`src/rtl/psk_frame_ctrl_if.sv`:
```
// Byte-stream bundle between the frame controller, the payload FIFO and the PSK modulator.
// Handshake: mod_empty=0 marks mod_sample valid; a one-cycle mod_read while valid consumes it,
// and the next byte appears the following cycle. pay_read pops the FWFT payload FIFO head.
interface psk_frame_ctrl_if;
  logic [7:0] pay_data;
  logic       pay_empty;
  logic       pay_read;
  logic [7:0] mod_sample;
  logic       mod_empty;
  logic       mod_read;

  modport master (
    input  pay_data, pay_empty, mod_read,
    output pay_read, mod_sample, mod_empty
  );

  modport slave (
    output pay_data, pay_empty, mod_read,
    input  pay_read, mod_sample, mod_empty
  );
endinterface

```
`src/rtl/psk_frame_ctrl.sv`:
```
// Frame sequencer: preamble, sync word and fixed-length payload to the PSK modulator,
// then a forced-empty guard gap so the modulator returns to idle.
module psk_frame_ctrl #(
  parameter int unsigned PREAMBLE_BYTES   = 4,
  parameter logic [7:0]  PREAMBLE_PATTERN = 8'h55,
  parameter logic [15:0] SYNC_WORD        = 16'hD391,
  parameter int unsigned FRAME_BYTES      = 16,
  parameter int unsigned GAP_CYCLES       = 64,
  parameter logic [7:0]  PAD_BYTE         = 8'h00,
  parameter bit          AUTO_START       = 1'b1
) (
  input  logic              clk,
  input  logic              rst,
  input  logic              enable_i,
  input  logic              start_i,
  psk_frame_ctrl_if.master  bus,
  output logic              busy_o,
  output logic              frame_done_o,
  output logic              underrun_o,
  output logic [2:0]        dbg_state_o
);

  // One byte counter is shared by PREAMBLE, SYNC and PAYLOAD, so size it for the largest.
  localparam int unsigned BYTE_MAX_PS = (PREAMBLE_BYTES > FRAME_BYTES) ? PREAMBLE_BYTES : FRAME_BYTES;
  localparam int unsigned BYTE_MAX    = (BYTE_MAX_PS > 2) ? BYTE_MAX_PS : 2;
  localparam int unsigned CW          = $clog2(BYTE_MAX);
  localparam int unsigned GW          = (GAP_CYCLES > 1) ? $clog2(GAP_CYCLES) : 1;

  typedef enum logic [2:0] {
    S_IDLE     = 3'd0,
    S_PREAMBLE = 3'd1,
    S_SYNC     = 3'd2,
    S_PAYLOAD  = 3'd3,
    S_GAP      = 3'd4
  } state_e;

  state_e        state_q, state_d;
  logic [CW-1:0] byte_cnt_q, byte_cnt_d;
  logic [GW-1:0] gap_cnt_q, gap_cnt_d;
  logic [7:0]    sample_q, sample_d;
  logic          empty_q, empty_d;
  logic          pay_read_q, pay_read_d;
  logic          busy_q, busy_d;
  logic          done_q, done_d;
  logic          underrun_q, underrun_d;
  logic          consume;
  logic          load_payload;

  assign consume = bus.mod_read && !empty_q;

  always_comb begin
    state_d      = state_q;
    byte_cnt_d   = byte_cnt_q;
    gap_cnt_d    = gap_cnt_q;
    sample_d     = sample_q;
    empty_d      = empty_q;
    pay_read_d   = 1'b0;
    done_d       = 1'b0;
    underrun_d   = underrun_q;
    load_payload = 1'b0;

    case (state_q)
      S_IDLE: begin
        if (enable_i && (start_i || (AUTO_START && !bus.pay_empty))) begin
          state_d    = S_PREAMBLE;
          sample_d   = PREAMBLE_PATTERN;
          empty_d    = 1'b0;
          underrun_d = 1'b0;
          byte_cnt_d = '0;
        end
      end
      S_PREAMBLE: begin
        if (consume) begin
          if (byte_cnt_q == CW'(PREAMBLE_BYTES - 1)) begin
            state_d    = S_SYNC;
            sample_d   = SYNC_WORD[7:0];
            byte_cnt_d = '0;
          end else begin
            sample_d   = PREAMBLE_PATTERN;
            byte_cnt_d = byte_cnt_q + CW'(1);
          end
        end
      end
      S_SYNC: begin
        if (consume) begin
          if (byte_cnt_q == '0) begin
            sample_d   = SYNC_WORD[15:8];
            byte_cnt_d = CW'(1);
          end else begin
            state_d      = S_PAYLOAD;
            byte_cnt_d   = '0;
            load_payload = 1'b1;
          end
        end
      end
      S_PAYLOAD: begin
        if (consume) begin
          if (byte_cnt_q == CW'(FRAME_BYTES - 1)) begin
            state_d   = S_GAP;
            empty_d   = 1'b1;
            gap_cnt_d = '0;
          end else begin
            byte_cnt_d   = byte_cnt_q + CW'(1);
            load_payload = 1'b1;
          end
        end
      end
      S_GAP: begin
        if (gap_cnt_q == GW'(GAP_CYCLES - 1)) begin
          state_d = S_IDLE;
          done_d  = 1'b1;
        end else begin
          gap_cnt_d = gap_cnt_q + GW'(1);
        end
      end
      default: begin
        state_d = S_IDLE;
        empty_d = 1'b1;
      end
    endcase

    // A payload slot takes the FIFO head if present, otherwise a pad byte and a sticky flag.
    if (load_payload) begin
      if (!bus.pay_empty) begin
        sample_d   = bus.pay_data;
        pay_read_d = 1'b1;
      end else begin
        sample_d   = PAD_BYTE;
        underrun_d = 1'b1;
      end
    end

    busy_d = (state_d != S_IDLE);
  end

  always_ff @(posedge clk or posedge rst) begin
    if (rst) begin
      state_q    <= S_IDLE;
      byte_cnt_q <= '0;
      gap_cnt_q  <= '0;
      sample_q   <= 8'h00;
      empty_q    <= 1'b1;
      pay_read_q <= 1'b0;
      busy_q     <= 1'b0;
      done_q     <= 1'b0;
      underrun_q <= 1'b0;
    end else begin
      state_q    <= state_d;
      byte_cnt_q <= byte_cnt_d;
      gap_cnt_q  <= gap_cnt_d;
      sample_q   <= sample_d;
      empty_q    <= empty_d;
      pay_read_q <= pay_read_d;
      busy_q     <= busy_d;
      done_q     <= done_d;
      underrun_q <= underrun_d;
    end
  end

  assign bus.mod_sample = sample_q;
  assign bus.mod_empty  = empty_q;
  assign bus.pay_read   = pay_read_q;
  assign busy_o         = busy_q;
  assign frame_done_o   = done_q;
  assign underrun_o     = underrun_q;
  assign dbg_state_o    = state_q;

endmodule

```
`src/flat_wrapper.sv`:
```
// flat-port wrapper written by rule: the top's interface ports become plain ports
module psk_frame_ctrl_flat 
#(
  parameter int unsigned PREAMBLE_BYTES   = 4,
  parameter logic [7:0]  PREAMBLE_PATTERN = 8'h55,
  parameter logic [15:0] SYNC_WORD        = 16'hD391,
  parameter int unsigned FRAME_BYTES      = 16,
  parameter int unsigned GAP_CYCLES       = 64,
  parameter logic [7:0]  PAD_BYTE         = 8'h00,
  parameter bit          AUTO_START       = 1'b1
)
  (clk, rst, enable_i, start_i, busy_o, frame_done_o, underrun_o, dbg_state_o, bus_pay_data, bus_pay_empty, bus_mod_read, bus_pay_read, bus_mod_sample, bus_mod_empty);
  psk_frame_ctrl_if bus_i ();
  input  logic clk;
  input  logic rst;
  input  logic enable_i;
  input  logic start_i;
  output logic busy_o;
  output logic frame_done_o;
  output logic underrun_o;
  output logic [2:0] dbg_state_o;
  input wire logic [$bits(bus_i.pay_data)-1:0] bus_pay_data;
  input wire logic [$bits(bus_i.pay_empty)-1:0] bus_pay_empty;
  input wire logic [$bits(bus_i.mod_read)-1:0] bus_mod_read;
  output wire logic [$bits(bus_i.pay_read)-1:0] bus_pay_read;
  output wire logic [$bits(bus_i.mod_sample)-1:0] bus_mod_sample;
  output wire logic [$bits(bus_i.mod_empty)-1:0] bus_mod_empty;
  assign bus_i.pay_data = bus_pay_data;
  assign bus_i.pay_empty = bus_pay_empty;
  assign bus_i.mod_read = bus_mod_read;
  assign bus_pay_read = bus_i.pay_read;
  assign bus_mod_sample = bus_i.mod_sample;
  assign bus_mod_empty = bus_i.mod_empty;
  psk_frame_ctrl #(.PREAMBLE_BYTES(PREAMBLE_BYTES), .PREAMBLE_PATTERN(PREAMBLE_PATTERN), .SYNC_WORD(SYNC_WORD), .FRAME_BYTES(FRAME_BYTES), .GAP_CYCLES(GAP_CYCLES), .PAD_BYTE(PAD_BYTE), .AUTO_START(AUTO_START)) u_core (.clk(clk), .rst(rst), .enable_i(enable_i), .start_i(start_i), .bus(bus_i), .busy_o(busy_o), .frame_done_o(frame_done_o), .underrun_o(underrun_o), .dbg_state_o(dbg_state_o));
endmodule
```
`config.mk`:
```
export PLATFORM = ihp-sg13g2
export DESIGN_NAME = psk_frame_ctrl_flat
export DESIGN_NICKNAME = d
export VERILOG_FILES = /design/src/rtl/psk_frame_ctrl_if.sv /design/src/rtl/psk_frame_ctrl.sv /design/src/flat_wrapper.sv
export SDC_FILE = /design/constraint.sdc
export NUM_CORES = 1
export LEC_CHECK = 0
export ABC_AREA = 1
export BUFFER_PORTS_ARGS = -buffer_cell sg13g2_buf_1
export CORE_MARGIN = 17
export CORE_UTILIZATION = 35
export CTS_CLUSTER_SIZE = 4
export DETAILED_ROUTE_END_ITERATION = 16
export PLACE_DENSITY_LB_ADDON = 0.2
export RECOVER_POWER = 100
export SETUP_SLACK_MARGIN = 0.3
export SLEW_MARGIN = 20
export SYNTH_ARGS = -nofsm -noshare
export SYNTH_HDL_FRONTEND = slang
export SYNTH_SLANG_ARGS = --single-unit
```
`constraint.sdc`:
```
create_clock -name clk -period 1.75 [get_ports clk]
set_input_delay 0.175 -clock clk [delete_from_list [all_inputs] [get_ports clk]]
set_output_delay 0.175 -clock clk [all_outputs]
set_load 0.01 [all_outputs]
```
==> results of run 1 <==
-- metal layers --
layer   vias up  part of all wire  track usage
Metal5        -                 0            0
Metal4        0             0.010            0
Metal3        6              0.52       0.0814
Metal2      521              0.47        0.104
Metal1      653                 -            -
-- sequential cells by signal, indices dropped and copies added (netlist names) --
| name | flops |
|---|---|
| u_core.bus.mod_sample | 8 |
| u_core.gap_cnt_q | 6 |
| u_core.busy_o | 1 |
| u_core.bus.pay_read | 1 |
| u_core.underrun_o | 1 |
| u_core.dbg_state_o | 3 |
| u_core.bus.mod_empty | 1 |
| u_core.byte_cnt_q | 4 |
| u_core.frame_done_o | 1 |
-- through the flow --
stage | power, W | instances
3_3_place_gp | 0.00175 | 209
5_1_grt | 0.00209 | 216
4_1_cts | 0.00199 | 216
2_1_floorplan | 0.00159 | 175
6_report | 0.00195 | 216
3_5_place_dp | 0.00175 | 209
-- report_power, final --
part / switching, W / internal (W)
Combinational: 0.000336 / 0.000215
Clock: 0.000126 / 0.000109
Sequential: 0.0000872 / 0.00108
Total: 0.000549 / 0.00140
-- worst min-delay path by stage --
stage / end / slack, ps
6_report: u_core.bus.mod_sample[3] / 160
5_1_grt: u_core.bus.mod_sample[3] / 140
4_1_cts: u_core.bus.mod_sample[3] / 150
3_5_place_dp: u_core.bus.mod_sample[3] / 280
3_3_place_gp: u_core.bus.mod_sample[7] / 280
2_1_floorplan: u_core.underrun_o / 270
-- placed cells by master, fill, tap and decap left out, types with 3 or more instances in the layout --
cell type,instances
buf_1,35
nand2_1,34
inv_1,29
dfrbpq_1,26
nor2_1,14
o21ai_1,14
nand3_1,9
nand2_2,8
nor3_1,7
a21oi_1,7
nor2_2,6
nor2b_1,5
a22oi_1,5
buf_4,5
inv_2,3
-- worst max-delay path: cells and delay by family (launching register included) --
family / cells / cell delay, ps
buffers and inverters: 4 / 360
AND/OR/NAND/NOR: 5 / 620
flip-flops: 1 / 260
AO/OA/AOI/OAI: 1 / 40
-- cell families (layout without fill, tap and decap cells) --
| family | count (synthesis) | in the layout |
|---|---|---|
| XOR/XNOR | 1 | 1 |
| buffers and inverters | 33 | 74 |
| AO/OA/AOI/OAI | 28 | 28 |
| AND/OR/NAND/NOR | 87 | 87 |
| flip-flops | 26 | 26 |
-- final cells by class --
class	instances	area, sq um	share of cell area
Clock buffer	5	72.6	0.0257
Clock inverter	2	10.9	0.00385
Inverter	32	191	0.0674
Multi-Input combinational cell	116	1020	0.362
Sequential cell	26	1270	0.451
Timing Repair Buffer	35	254	0.0899
==> results.tsv, run 1 <==
metric	value	unit
drtAntennaViolNets	0	
worstPathCellList	inv_4, nor2_1, nand2_1, inv_4, nand2_2, nor2b_1, buf_1, inv_2, nand2_1, o21ai_1	
area_growth	11.1	%
root_buffer	buf_4	
dieArea	14200	sq um
slowest_stage	dfrbpq_1	
worstPathArrival	1480	ps
layout_min_cycle_time	1420	ps
synthDistinctLibCells	21	
leakagePower	270	nW
hold_depth	3	
power_density	692	nW/um^2
wl_metal3	2.28	mm
synth_top_area_cell	dfrbpq_1	
synthCells	175	
crit_required	1810	ps
gp_congestion	0.470	
first_pass_iters	4	
finalHoldViolations	0	
drive_gt1_frac	0.116	
routed-wl-metal4	45	microns
cts_resized	0	
ys_top_cells_by_count	nand2_1, inv_1, dfrbpq_1	
setup_viol	0	
cts_tree	built	
grt_usage	0.0458	
final_util	0.400	
syn_area	2540	sq um
hp-start	bus_pay_data[3]	
grt_overflow_total	0	
fmax	703	MHz
drtIter0Drc	48	
num-fill-cells	472	
cts_buffer_depth	2	
synth_most_common_cell	nand2_1	
h-tree-depth	2	
clk_pin_slew_worst_paths	50	ps
synth.avg_cell_area	14.5	sq um
ff2ff_setup_slack	330	ps
yosysWarnings	1	
grt_max_degree	9	
synth_compound_gate_area_share	0.106	
outcome	complete, no violations	
hp-class	input port to flip-flop	
peakVddDrop	5040	uV
slew_violations	0	
ys_seq_elements	26	
dpl_worst_slack	452	ps
timing.rr.end	u_core.bus.mod_sample[5]	
wire_per_inst	20.2	microns
tap-cell-count	0	
worst_clock_skew	4.99	ps
io_pins	30	
worstSetupPathType	flip-flop to flip-flop	
hold_ws	159	ps
netlist.area_leader.share	0.501	
rsz0062_at_grt	no	
vias	1180	
placed_area	2770	sq um
num_rows	22	
io_buffers	29	
drv_fanout	0	
drv_cap	0	
cp_max_fo	8	
fin_tns_setup	0	ps
ff2ff_path_depth	10	
ys.flop_type	dfrbpq_1	
design_area	2830	sq um
cts.sink_count	26	
diodes	0	
synthTopCellsByArea	dfrbpq_1, nand2_1, inv_1	
critPathLaunchType	flip-flop	
synth_comb_area_leader	simple AND/OR/NAND/NOR gates	
antenna_found_initial	0	
clkLatencyLatePin	190	ps
setup_ws	327	ps
drc	0	
yosysSeqAreaShare	0.501	
synth.net_count	189	
r2r_start	u_core.dbg_state_o[0]	
initial_core_util	0.360	
chipHeight	119	microns
nets	230	
holdBufCountCts	0	
crit_start	u_core.dbg_state_o[0]	
max_stage_delay	260	ps
grt_pass1_wl	7.26	mm
crit_path_end	u_core.bus.mod_sample[5]	
die_w	119	microns
synth-simple-area-share	0.303	
post-cts-setup-buffers	0	
coreArea	7070	sq um
viasPerCell	5.46	
worst_pin_slew	251	ps
wl_metal2	2.04	mm
grt_pass1_vias	1258	
end_kind	flip-flop	
synth_mux_area_frac	0	
max-slew-margin-rel	0.900	
yosys.area_share.xor_xnor	0.00571	
dp_hpwl	3.59	mm
cts_buffers	5	
fin_crit_sh	0.813	
wl	4.37	mm
No activity file was read; power rests on OpenSTA's default activity.
==> run 2: changes to the inputs <==
clock period = 1.5 ns   (was 1.75 ns; I/O delays follow)
==> run 2 against run 1 <==
Against the previous run: global-route usage about the same; clock power is 16% higher; setup slack worse by 60 ps; combinational power is 21% higher; first-iteration DRC count fell by 25%; critical endpoint is now u_core.busy_o; largest power group unchanged.
==> results.tsv, run 2 (synthesis results as in run 1) <==
metric	value	unit
vias	1211	
crit_start	u_core.dbg_state_o[0]	
drtAntennaViolNets	0	
routed-wl-metal4	38	microns
gp_congestion	0.464	
worst_pin_slew	327	ps
ff2ff_path_depth	9	
cts_tree	built	
setup_ws	268	ps
worstSetupPathType	flip-flop to flip-flop	
cp_max_fo	8	
antenna_found_initial	0	
largest_reg_flops	8	
fin_crit_sh	0.822	
coreArea	7070	sq um
tap-cell-count	0	
h-tree-depth	2	
dpl_worst_slack	284	ps
max-slew-margin-rel	0.870	
wl	4.42	mm
chipHeight	119	microns
cts_buffers	5	
final_cells	222	
io_buffers	29	
drive_gt1_frac	0.117	
cts.sink_count	26	
area_growth	13.1	%
root_buffer	buf_4	
grt_max_degree	9	
end_kind	flip-flop	
worst_clock_skew	5.31	ps
leakagePower	267	nW
drc	0	
wire_per_inst	19.9	microns
diodes	0	
holdBufCountCts	0	
dpl.cell_count	209	
layout_min_cycle_time	1230	ps
viasPerCell	5.45	
nets	236	
io_pins	30	
finalHoldViolations	0	
die_w	119	microns
ff2ff_setup_slack	270	ps
clkLatencyLatePin	200	ps
wl_metal2	2.08	mm
setup_viol	0	
dp_hpwl	3.48	mm
drv_cap	0	
fin_tns_setup	0	ps
cts_buffer_depth	2	
first_pass_iters	4	
grt_usage	0.0459	
outcome	complete, no violations	
crit_required	1580	ps
worstPathArrival	1310	ps
wl_metal3	2.30	mm
power_density	801	nW/um^2
drv_fanout	0	
final_common_cell	buf_1	
hp-class	input port to flip-flop	
num_rows	22	
initial_core_util	0.360	
dieArea	14200	sq um
clk_pin_slew_worst_paths	50	ps
slew_violations	0	
drtIter0Drc	36	
crit_path_end	u_core.busy_o	
grt_overflow_total	0	
fmax	812	MHz
r2r_start	u_core.dbg_state_o[0]	
final_cell_mix	buf_1, nand2_1, inv_1	
peakVddDrop	6050	uV
rsz0062_at_grt	no	
grt_pass1_wl	7.19	mm
grt_pass1_vias	1295	
timing.rr.end	u_core.busy_o	
critPathLaunchType	flip-flop	
[run 2: worst min-delay path by stage]
stage	start	to	slack (ps)	cells past startpoint
2_1_floorplan	bus_pay_empty	u_core.underrun_o	250	2
4_1_cts	bus_pay_data[5]	u_core.bus.mod_sample[5]	120	3
3_5_place_dp	u_core.bus.mod_sample[5]	u_core.bus.mod_sample[5]	280	2
3_3_place_gp	u_core.bus.mod_sample[0]	u_core.bus.mod_sample[0]	280	2
5_1_grt	bus_pay_data[5]	u_core.bus.mod_sample[5]	120	3
6_report	bus_pay_data[5]	u_core.bus.mod_sample[5]	130	3
[run 2: metal layers]
layer | up-vias | part of all wire | GRT usage
Metal1 | 665 | - | -
Metal2 | 542 | 0.47 | 0.102
Metal5 | - | 0 | 0
Metal3 | 4 | 0.52 | 0.0834
Metal4 | 0 | 0.0086 | 0
[run 2: what timing repair did]
action                                 CTS  global route
gates resized for setup                  1             5
endpoints found under the hold margin    0             0
pin swaps                                0             3
setup endpoints to repair                5            10
setup buffers                            0             6
[run 2: metrics by stage]
step | utilization | cell area, sq um | power [W] | hold WS [ps]
finish | 0.407 | 2880 | 0.00230 | 130
global route | 0.407 | 2880 | 0.00246 | 119
CTS | 0.405 | 2860 | 0.00232 | 121
detailed placement | 0.393 | 2770 | 0.00204 | 280
global placement | 0.393 | 2770 | 0.00205 | 281
floorplan | - | 2540 | 0.00186 | 249
[run 2: final cells by class]
type | instances | area (sq um)
multi-input combinational | 116 | 1020
timing repair buffer | 41 | 312
inverter | 32 | 191
clock buffer | 5 | 72.6
fill | 476 | 4190
clock inverter | 2 | 10.9
sequential | 26 | 1270
[run 2: critical path: stages (launching register included)]
cell and delay (ps):
dfrbpq_1 250, inv_4 40, nor2_1 100, nand2_2 100, inv_4 40, nand2_1 80, nand2_2 40, nand2_1 50
nor2_1 270, nand2b_1 140
[run 2: report_power, final]
group          internal [W]  switching (W)  total [W]
Combinational      0.000270       0.000399   0.000668
Clock              0.000127       0.000145   0.000273
Sequential          0.00126       0.000102    0.00136
==> run 3: changes to the inputs <==
ABC_AREA = 0   (was 1)
clock period = 1.2 ns   (was 1.5 ns; I/O delays follow)
==> run 3 against run 2 <==
Against the previous run: critical path depth down 2; sequential power is essentially flat; synthesized cell count shrank 7.4%; largest cell class unchanged; largest power group unchanged; wire length rose by 42%; register-to-register slack lost 170 ps; die area rose by 0.92%; critical path type unchanged; global-route usage increased by 1.5 points; critical endpoint unchanged.
==> results.tsv, run 3 <==
metric	value	unit
outcome	complete, no violations	
wire_per_inst	24.2	microns
hp-class	input port to flip-flop	
hold_ws	89.7	ps
synth_top_area_cell	dfrbpq_1	
ys.flop_type	dfrbpq_1	
cts.sink_count	26	
p_int	0.00167	W
rsz0062_at_grt	yes	
slew_violations	0	
vias	1582	
final_cell_mix	buf_1, dfrbpq_1, inv_1, o21ai_1, nor2_1	
io_buffers	29	
cp_max_fo	5	
pwr-share-comb	0.232	
end_kind	flip-flop	
die_w	120	microns
finalHoldViolations	0	
fin_crit_sh	0.917	
cts_buffer_depth	2	
seqPwrFrac	0.607	
initial_core_util	0.363	
synth_most_common_cell	dfrbpq_1	
r2r_start	u_core.dbg_state_o[0]	
ys_seq_elements	26	
gp_congestion	0.524	
critPathLaunchType	flip-flop	
drtIter0Drc	101	
root_buffer	buf_4	
cts_buffers	5	
nets	273	
viasPerCell	6.11	
setup_viol	0	
fmax	908	MHz
yosysSeqAreaShare	0.494	
drv_cap	0	
finalPower	0.00221	W
grt_overflow_total	0	
crit_required	1280	ps
num_rows	22	
drc	0	
yosysWarnings	1	
crit_start	u_core.dbg_state_o[0]	
h-tree-depth	2	
clkLatencyLatePin	190	ps
io_pins	30	
drv_fanout	0	
synthCells	162	
leakagePower	247	nW
largest_reg_flops	8	
drtAntennaViolNets	0	
chipHeight	120	microns
worstPathArrival	1180	ps
holdBufCountCts	0	
worst_clock_skew	3.03	ps
synthTopCellsByArea	dfrbpq_1, o21ai_1, nand2_1	
peakVddDrop	7710	uV
coreArea	7110	sq um
wl	6.26	mm
synth.net_count	176	
cts_tree	built	
tap-cell-count	0	
drive_gt1_frac	0.181	
fin_tns_setup	0	ps
netlist.area_leader.share	0.494	
diodes	0	
clock_power_share	0.161	
grt_usage	0.0609	
swShare	0.247	
worst_pin_slew	244	ps
dieArea	14400	sq um
ys_top_cells_by_count	dfrbpq_1, nand2_1, o21ai_1	
hp-start	bus_pay_data[0]	
dp_hpwl	4.34	mm
final_common_cell	buf_1	
synth.avg_cell_area	15.9	sq um
grt_max_degree	9	
first_pass_iters	4	
grt_pass1_wl	9.63	mm
switchingPower	0.000546	W
layout_min_cycle_time	1100	ps
area_growth	33.7	%
clk_pin_slew_worst_paths	50	ps
max-slew-margin-rel	0.903	
grt_pass1_vias	1489	
syn_area	2580	sq um
worstSetupPathType	flip-flop to flip-flop	
antenna_found_initial	0	
power_density	642	nW/um^2
synthDistinctLibCells	28	
==> run 3: cell count changes in the layout (fill, tap and decap cells not counted), sizes merged, moves of 4 or more <==
cell / change
a221oi: +5
a22oi: +4
buf: +58
inv: -18
nor4: +4
a21o: +6
nand4: +6
nor3: -4
nand3: -5
nor2: -5
and2: +4
nand2: -26
==> run 3: cell families after synthesis <==
family                 after synthesis  share of synthesized area
AOI/OAI and AO/OA                   41                      0.172
buffers and inverters               23                     0.0725
DFF                                 26                      0.494
muxes                                2                     0.0141
and+or+nand+nor                     70                      0.247
==> run 3: worst paths after layout <==
check | end | slack (ps) | depth (start not counted)
max | u_core.busy_o | 100 | 7
min | u_core.bus.mod_sample[0] | 90 | 3
max reg2reg | u_core.busy_o | 100 | 7
min reg2reg | u_core.gap_cnt_q[3] | 300 | 1
max in group asynchronous | u_core.bus.mod_sample[1] | 680 | 3
min in group asynchronous | u_core.byte_cnt_q[2] | 200 | 2
==> run 3: repair_timing <==
action,4_1_cts,5_1_grt
resized for setup,30,9
setup buffers,35,8
pin swaps,35,8
setup endpoints to repair,25,26
==> run 3: area by class of cell <==
type	count	area (sq um)
inverter	14	78.0
timing repair buffer	99	787
sequential	26	1280
fill	413	3660
clock inverter	2	10.9
multi-input combinational	113	1210
clock buffer	5	72.6
==> run 3: power groups by stage <==
stage	clock (W)	combinational [W]	sequential [W]
3_3_place_gp	0	0.000370	0.00137
3_5_place_dp	0	0.000375	0.00137
2_1_floorplan	0	0.000260	0.00134
6_report	0.000357	0.000513	0.00134
5_1_grt	0.000398	0.000562	0.00135
4_1_cts	0.000362	0.000475	0.00134
==> run 3: through the flow <==
stage | utilization | setup slack [ps] | cell area [sq um] | cells
final | 0.485 | 99.1 | 3440 | 259
after global placement | 0.407 | 48.1 | 2890 | 209
after floorplan | - | 123 | 2600 | 162
after detailed placement | 0.407 | 22.4 | 2890 | 209
after CTS | 0.471 | 145 | 3350 | 251
after global routing | 0.485 | 6.30 | 3440 | 259
==> run 3: critical path, stage by stage, from the launching register on <==
cell and delay [ps]:
dfrbpq_1 260, nor2_2 90, buf_1 80, buf_2 80
and2_2 110, a21oi_2 140, inv_1 90, or3_1 160
==> run 3: per-layer routing <==
layer	vias to the layer above	routed length [microns]	track usage
Metal5	-	2	0
Metal4	2	612	0.00729
Metal3	89	2280	0.0806
Metal2	701	3370	0.167
Metal1	790	-	-
